<file path="config.mk">
export PLATFORM = asap7
export DESIGN_NAME = packed_dual_mac
export DESIGN_NICKNAME = d
export VERILOG_FILES = /design/src/rtl/mac_pkg.sv /design/src/rtl/packed_mult_stage.sv /design/src/rtl/packed_dual_mac.sv
export SDC_FILE = /design/constraint.sdc
export NUM_CORES = 1
export LEC_CHECK = 0
export BUFFER_PORTS_ARGS = -buffer_cell BUFx2_ASAP7_75t_R
export CAP_MARGIN = 20
export CORE_ASPECT_RATIO = 0.6
export CORE_MARGIN = 3
export CORE_UTILIZATION = 40
export CORNER = TC
export CTS_CLUSTER_DIAMETER = 8
export DETAILED_ROUTE_END_ITERATION = 10
export GPL_ROUTABILITY_DRIVEN = 0
export PLACE_DENSITY = 0.65
export SLEW_MARGIN = 20
export SYNTH_ARGS = -nofsm -noshare
export SYNTH_HDL_FRONTEND = slang
export SYNTH_SLANG_ARGS = --single-unit
</file>
<file path="constraint.sdc">
# times in ps, capacitances in fF
create_clock -name clk -period 1630 [get_ports clk]
set_input_delay 163 -clock clk [delete_from_list [all_inputs] [get_ports clk]]
set_output_delay 163 -clock clk [all_outputs]
set_load 2 [all_outputs]
</file>
<file path="src/rtl/mac_pkg.sv">
`default_nettype none
// ============================================================================
// Package     : mac_pkg
// Description : Shared sizing helpers and lane unpack for packed MAC datapaths
// Revision    : 1.0 - initial release
// ============================================================================
package mac_pkg;

  localparam int c_data_w     = 8;
  localparam int c_max_lane_w = 64;

  function automatic int lane_w(input int data_w, input int acc_len);
    return 2 * data_w + $clog2(acc_len) + 1;
  endfunction

  function automatic int pack_w(input int data_w, input int lane_width);
    return 2 * lane_width + data_w;
  endfunction

  // A negative lower lane borrowed one from the lane above it; add it back.
  function automatic logic [c_max_lane_w-1:0] unpack_hi(
    input logic [c_max_lane_w-1:0] hi_field,
    input logic                    lo_sign
  );
    return hi_field + {{(c_max_lane_w-1){1'b0}}, lo_sign};
  endfunction

endpackage
`default_nettype wire

</file>
<file path="src/rtl/packed_mult_stage.sv">
`default_nettype none
// ============================================================================
// Module      : packed_mult_stage
// Description : Operand register + packed multiply register (one DSP slice)
// Revision    : 1.0 - initial release
// ============================================================================
module packed_mult_stage
  import mac_pkg::*;
#(
  parameter int DATA_W = c_data_w,
  parameter int LANE_W = lane_w(c_data_w, 9),
  parameter int PACK_W = pack_w(c_data_w, lane_w(c_data_w, 9)),
  parameter int TAG_W  = 2
) (
  input  logic                     clk,
  input  logic                     rst,
  input  logic                     in_valid,
  input  logic [TAG_W-1:0]         in_tag,
  input  logic signed [DATA_W-1:0] in_a_lo,
  input  logic signed [DATA_W-1:0] in_a_hi,
  input  logic signed [DATA_W-1:0] in_b,
  output logic                     p_valid,
  output logic [TAG_W-1:0]         p_tag,
  output logic [PACK_W-1:0]        p
);

  logic                     r_v1;
  logic [TAG_W-1:0]         r_tag1;
  logic signed [DATA_W-1:0] r_a_lo;
  logic signed [DATA_W-1:0] r_a_hi;
  logic signed [DATA_W-1:0] r_b;
  logic                     r_v2;
  logic [TAG_W-1:0]         r_tag2;
  logic [PACK_W-1:0]        r_p;
  logic signed [PACK_W-1:0] w_a_pack;
  logic signed [PACK_W-1:0] w_b_ext;
  logic signed [PACK_W-1:0] w_prod;

  always_ff @(posedge clk) begin
    if (rst) begin
      r_v1   <= 1'b0;
      r_tag1 <= '0;
      r_a_lo <= '0;
      r_a_hi <= '0;
      r_b    <= '0;
    end else begin
      r_v1 <= in_valid;
      if (in_valid) begin
        r_tag1 <= in_tag;
        r_a_lo <= in_a_lo;
        r_a_hi <= in_a_hi;
        r_b    <= in_b;
      end
    end
  end

  // Modular PACK_W product: both lanes stay exact because each fits its lane.
  always_comb begin
    w_a_pack = PACK_W'(r_a_lo) + (PACK_W'(r_a_hi) << LANE_W);
    w_b_ext  = PACK_W'(r_b);
    w_prod   = w_a_pack * w_b_ext;
  end

  always_ff @(posedge clk) begin
    if (rst) begin
      r_v2   <= 1'b0;
      r_tag2 <= '0;
      r_p    <= '0;
    end else begin
      r_v2 <= r_v1;
      if (r_v1) begin
        r_tag2 <= r_tag1;
        r_p    <= w_prod;
      end
    end
  end

  assign p_valid = r_v2;
  assign p_tag   = r_tag2;
  assign p       = r_p;

endmodule
`default_nettype wire

</file>
<file path="src/rtl/packed_dual_mac.sv">
`default_nettype none
// ============================================================================
// Module      : packed_dual_mac
// Description : Two-filter packed MAC over ACC_LEN-beat windows with unpack
// Revision    : 1.0 - initial release
// ============================================================================
module packed_dual_mac
  import mac_pkg::*;
#(
  parameter int DATA_W  = c_data_w,
  parameter int ACC_LEN = 9,
  parameter int LANE_W  = lane_w(DATA_W, ACC_LEN),
  parameter int PACK_W  = pack_w(DATA_W, LANE_W)
) (
  input  logic                           clk,
  input  logic                           rst,
  input  logic                           in_valid,
  input  logic signed [DATA_W-1:0]       in_a_lo,
  input  logic signed [DATA_W-1:0]       in_a_hi,
  input  logic signed [DATA_W-1:0]       in_b,
  output logic                           out_valid,
  output logic signed [LANE_W-1:0]       out_lo,
  output logic signed [LANE_W-1:0]       out_hi,
  output logic [$clog2(ACC_LEN+1)-1:0]   beat_cnt
);

  localparam int               c_cnt_w    = $clog2(ACC_LEN + 1);
  localparam logic [c_cnt_w-1:0] c_last_cnt = c_cnt_w'(ACC_LEN - 1);

  logic [c_cnt_w-1:0] r_cnt;
  logic               w_first;
  logic               w_last;
  logic               w_p_valid;
  logic [1:0]         w_p_tag;
  logic [PACK_W-1:0]  w_p;
  logic [PACK_W-1:0]  r_acc;
  logic               r_last3;
  logic [LANE_W-1:0]  w_lo;
  logic [LANE_W-1:0]  w_hi;
  logic               w_unused_acc_top;
  logic               r_out_valid;
  logic [LANE_W-1:0]  r_out_lo;
  logic [LANE_W-1:0]  r_out_hi;

  assign w_first = (r_cnt == '0);
  assign w_last  = (r_cnt == c_last_cnt);

  always_ff @(posedge clk) begin
    if (rst) begin
      r_cnt <= '0;
    end else if (in_valid) begin
      r_cnt <= w_last ? '0 : r_cnt + c_cnt_w'(1);
    end
  end

  packed_mult_stage #(
    .DATA_W (DATA_W),
    .LANE_W (LANE_W),
    .PACK_W (PACK_W),
    .TAG_W  (2)
  ) u_mult (
    .clk      (clk),
    .rst      (rst),
    .in_valid (in_valid),
    .in_tag   ({w_first, w_last}),
    .in_a_lo  (in_a_lo),
    .in_a_hi  (in_a_hi),
    .in_b     (in_b),
    .p_valid  (w_p_valid),
    .p_tag    (w_p_tag),
    .p        (w_p)
  );

  // First beat loads so a window never inherits its predecessor's sum.
  always_ff @(posedge clk) begin
    if (rst) begin
      r_acc   <= '0;
      r_last3 <= 1'b0;
    end else begin
      r_last3 <= w_p_valid & w_p_tag[0];
      if (w_p_valid) begin
        r_acc <= w_p_tag[1] ? w_p : r_acc + w_p;
      end
    end
  end

  assign w_lo             = r_acc[LANE_W-1:0];
  assign w_hi             = LANE_W'(unpack_hi(c_max_lane_w'(r_acc[2*LANE_W-1:LANE_W]),
                                              r_acc[LANE_W-1]));
  assign w_unused_acc_top = ^r_acc[PACK_W-1:2*LANE_W];

  always_ff @(posedge clk) begin
    if (rst) begin
      r_out_valid <= 1'b0;
      r_out_lo    <= '0;
      r_out_hi    <= '0;
    end else begin
      r_out_valid <= r_last3;
      if (r_last3) begin
        r_out_lo <= w_lo;
        r_out_hi <= w_hi;
      end
    end
  end

  assign out_valid = r_out_valid;
  assign out_lo    = r_out_lo;
  assign out_hi    = r_out_hi;
  assign beat_cnt  = r_cnt;

endmodule
`default_nettype wire

</file>
==> flow_metrics.tcl <==
set metrics [dict create \
    status "finished, final reports clean" \
    synthFlopType "DFFHQNx1" \
    root_buffer "BUFx8" \
    synth-seq-area-share 0.183 \
    path_max_fanout 18 \
    firstDrtPassIters 4 \
    start_util 0.410 \
    timing.rr.end "u_mult.p[48]$_SDFFE_PP0P_" \
    h-tree-depth 4 \
    async_flop_share 0 \
    multi_input_area_um2 174 \
    rsz0062_at_grt "false" \
    hpwl_mm 3.83 \
    critPathRequiredTime_ps 1691 \
    wl_per_cell_um 2.26 \
    syn_inst 2103 \
    fin_crit_sh 0.576 \
    grt_max_degree 83 \
    relSlewSlack 0.269 \
    ant_nets 0 \
    seqPwrFrac 0.288 \
    vias 17600 \
    synth_cell_types 39 \
    via_per_inst 7.84 \
    dieArea_um2 947 \
    hold_path_class "flop to flop" \
    synth_common_cells "INVx1, BUFx2, DFFHQNx1" \
    post-route-util 0.425 \
    intPower_mw 0.304 \
    ios 74 \
    core_um2 592 \
    cts.sinks 152 \
    area.growth.synth_to_final_pct 3.78 \
    cts_buffers 17 \
    synth_top_area_share 0.183 \
    cts_setup_buffers 0 \
    p_sw_mw 0.175 \
    power.share.combinational 0.401 \
    skew_ps 12.4 \
    crit_type "flop to flop" \
    cp-end-kind "flop" \
    cap_violations 0 \
    hold_violations 0 \
    clk_path_buf_depth 2 \
    endpoint "u_mult.p[48]$_SDFFE_PP0P_" \
    drc_errors 0 \
    crit_start "u_mult.r_b[7]$_SDFFE_PP0P_" \
    p_sw_frac 0.365 \
    port_buffers 73 \
    worst_r2r_path_depth 20 \
    synthTopCellsByArea "DFFHQNx1, FAx1, XNOR2x2, INVx1, NOR2x1" \
    fillCellCount 2915 \
    setup-tns-final_ps 0 \
    p_leak_nw 239 \
    worstPathArrival_ps 1000 \
    grt_pass1_wl_mm 8.08 \
    drive_gt1_frac 0.389 \
    synth_nets 2237 \
    cts_resized 0 \
    seqCellArea_um2 44.4 \
    synth-seq-cells 152 \
    ir_drop_uv 1290 \
    power.density_nw_per_um2 1900 \
    report.final.slew_viol_count 0 \
    cts_tree "built" \
    crit_path_start_kind "flop" \
    ys_warn_count 1 \
    wl_mm 5.06 \
    reg2reg_from "u_mult.r_b[7]$_SDFFE_PP0P_" \
    drt-initial-drc-count 375 \
    p_clk_frac 0.312 \
    first_global_vias 16100 \
    cts.clk_slew.worst_paths_ps 16 \
    timing.fmax_mhz 1070 \
    yosysMostFrequentCell "INVx1" \
    grt_overflow 0 \
    rows 69 \
    postCtsHoldBufs 0 \
    die_h_um 25.1 \
    yosys.area.top_type "DFFHQNx1" \
    ff2ff_setup_slack_ps 691 \
    insertion_delay_ps 86 \
    insertedDiodeCount 0 \
    grtUsageTotal 0.0637 \
    nets 2190 \
    syn-mean-instance-area_um2 0.115 \
    hold_start "u_mult.p_tag[0]$_SDFFE_PP0P_" \
    dieWidth_um 37.8 \
    final-setup-viol-count 0 \
    min_period_ps 939 \
    worst_pin_slew_ps 234 \
    synth_area_um2 242 \
]
==> registers in the layout, summed over array words and instances, names as in the netlist, 2 cells and up <==
register,count
u_mult.r_a_lo,8
u_mult.r_a_hi,8
out_lo,21
u_mult.p,32
beat_cnt,4
u_mult.r_b,8
r_acc,42
out_hi,21
u_mult.p_tag,2
u_mult.r_tag1,2
==> power groups by stage <==
stage	Sequential (mW)	Combinational, mW	Clock (mW)
finish	0.138	0.192	0.149
global route	0.139	0.201	0.154
CTS	0.138	0.192	0.151
detailed placement	0.141	0.191	0
global placement	0.141	0.190	0
floorplan	0.129	0.190	0
==> cell families after synthesis <==
family,after synthesis,share of synthesized area
and+or+nand+nor,673,0.248
AOI/OAI and AO/OA,485,0.234
buffers and inverters,457,0.101
adders and majority gates,173,0.126
xor gates and xnor gates,163,0.108
DFF,152,0.183
==> worst min path at each step <==
stage                          to  slack, ps  cells past startpoint
2_1_floorplan  r_last3$_SDFF_PP0_         61                      2
3_3_place_gp   r_last3$_SDFF_PP0_         60                      2
3_5_place_dp   r_last3$_SDFF_PP0_         60                      2
4_1_cts        r_last3$_SDFF_PP0_         62                      2
5_1_grt        r_last3$_SDFF_PP0_         64                      2
6_report       r_last3$_SDFF_PP0_         60                      2
==> stage by stage <==
step	instances	cell area, um2	hold WS (ps)	setup slack (ps)	power [mW]
after global routing	2242	252	64.1	662	0.494
after detailed placement	2210	243	60.3	713	0.332
after global placement	2210	243	59.9	715	0.331
after CTS	2242	252	61.5	706	0.481
final	2242	252	60.4	691	0.479
after floorplan	2103	242	60.9	768	0.319
==> worst max-delay path, cell delays in order (launching register included) <==
cell and delay (ps):
DFFHQNx1 87, INVx1 81, AND2x2 51, FAx1 40
INVx1 20, FAx1 41, INVx1 20, FAx1 45
INVx1 19, FAx1 115, OA211x2 74, AO21x1 33
OR5x1 49, AO32x1 35, AO31x2 22, AO221x1 33
AO221x1 41, OA211x2 39, OA21x2 26, XNOR2x2 27
AOI21x1 11
==> placed cells by master, fill, tap and decap left out, types with 27 or more instances in the layout <==
cell / instances
AND2x2: 109
AND3x1: 52
AO21x1: 108
AOI21x1: 27
BUFx2: 73
DFFHQNx1: 149
FAx1: 107
INVx1: 300
MAJx2: 66
NAND2x1: 138
NOR2x1: 148
OA211x2: 107
OA21x2: 101
OR2x2: 90
OR3x1: 70
OR4x1: 33
XNOR2x2: 90
XOR2x2: 71
==> layout make-up <==
class,count,share of cell area
clock inverters,12,0.00898
clock buffers,20,0.0254
repair buffers,88,0.0264
multi-input cells,1494,0.690
flip-flops and latches,152,0.176
well taps,173,0.0200
inverters,303,0.0529
==> routing by layer <==
metal,wire [um],vias up,global-route usage
M7,0,-,0
M6,0,0,0
M5,102,0,0.0122
M4,417,111,0.0169
M3,2410,917,0.124
M2,2130,9904,0.155
M1,-,6648,-
(Power assumes the default switching activity.)
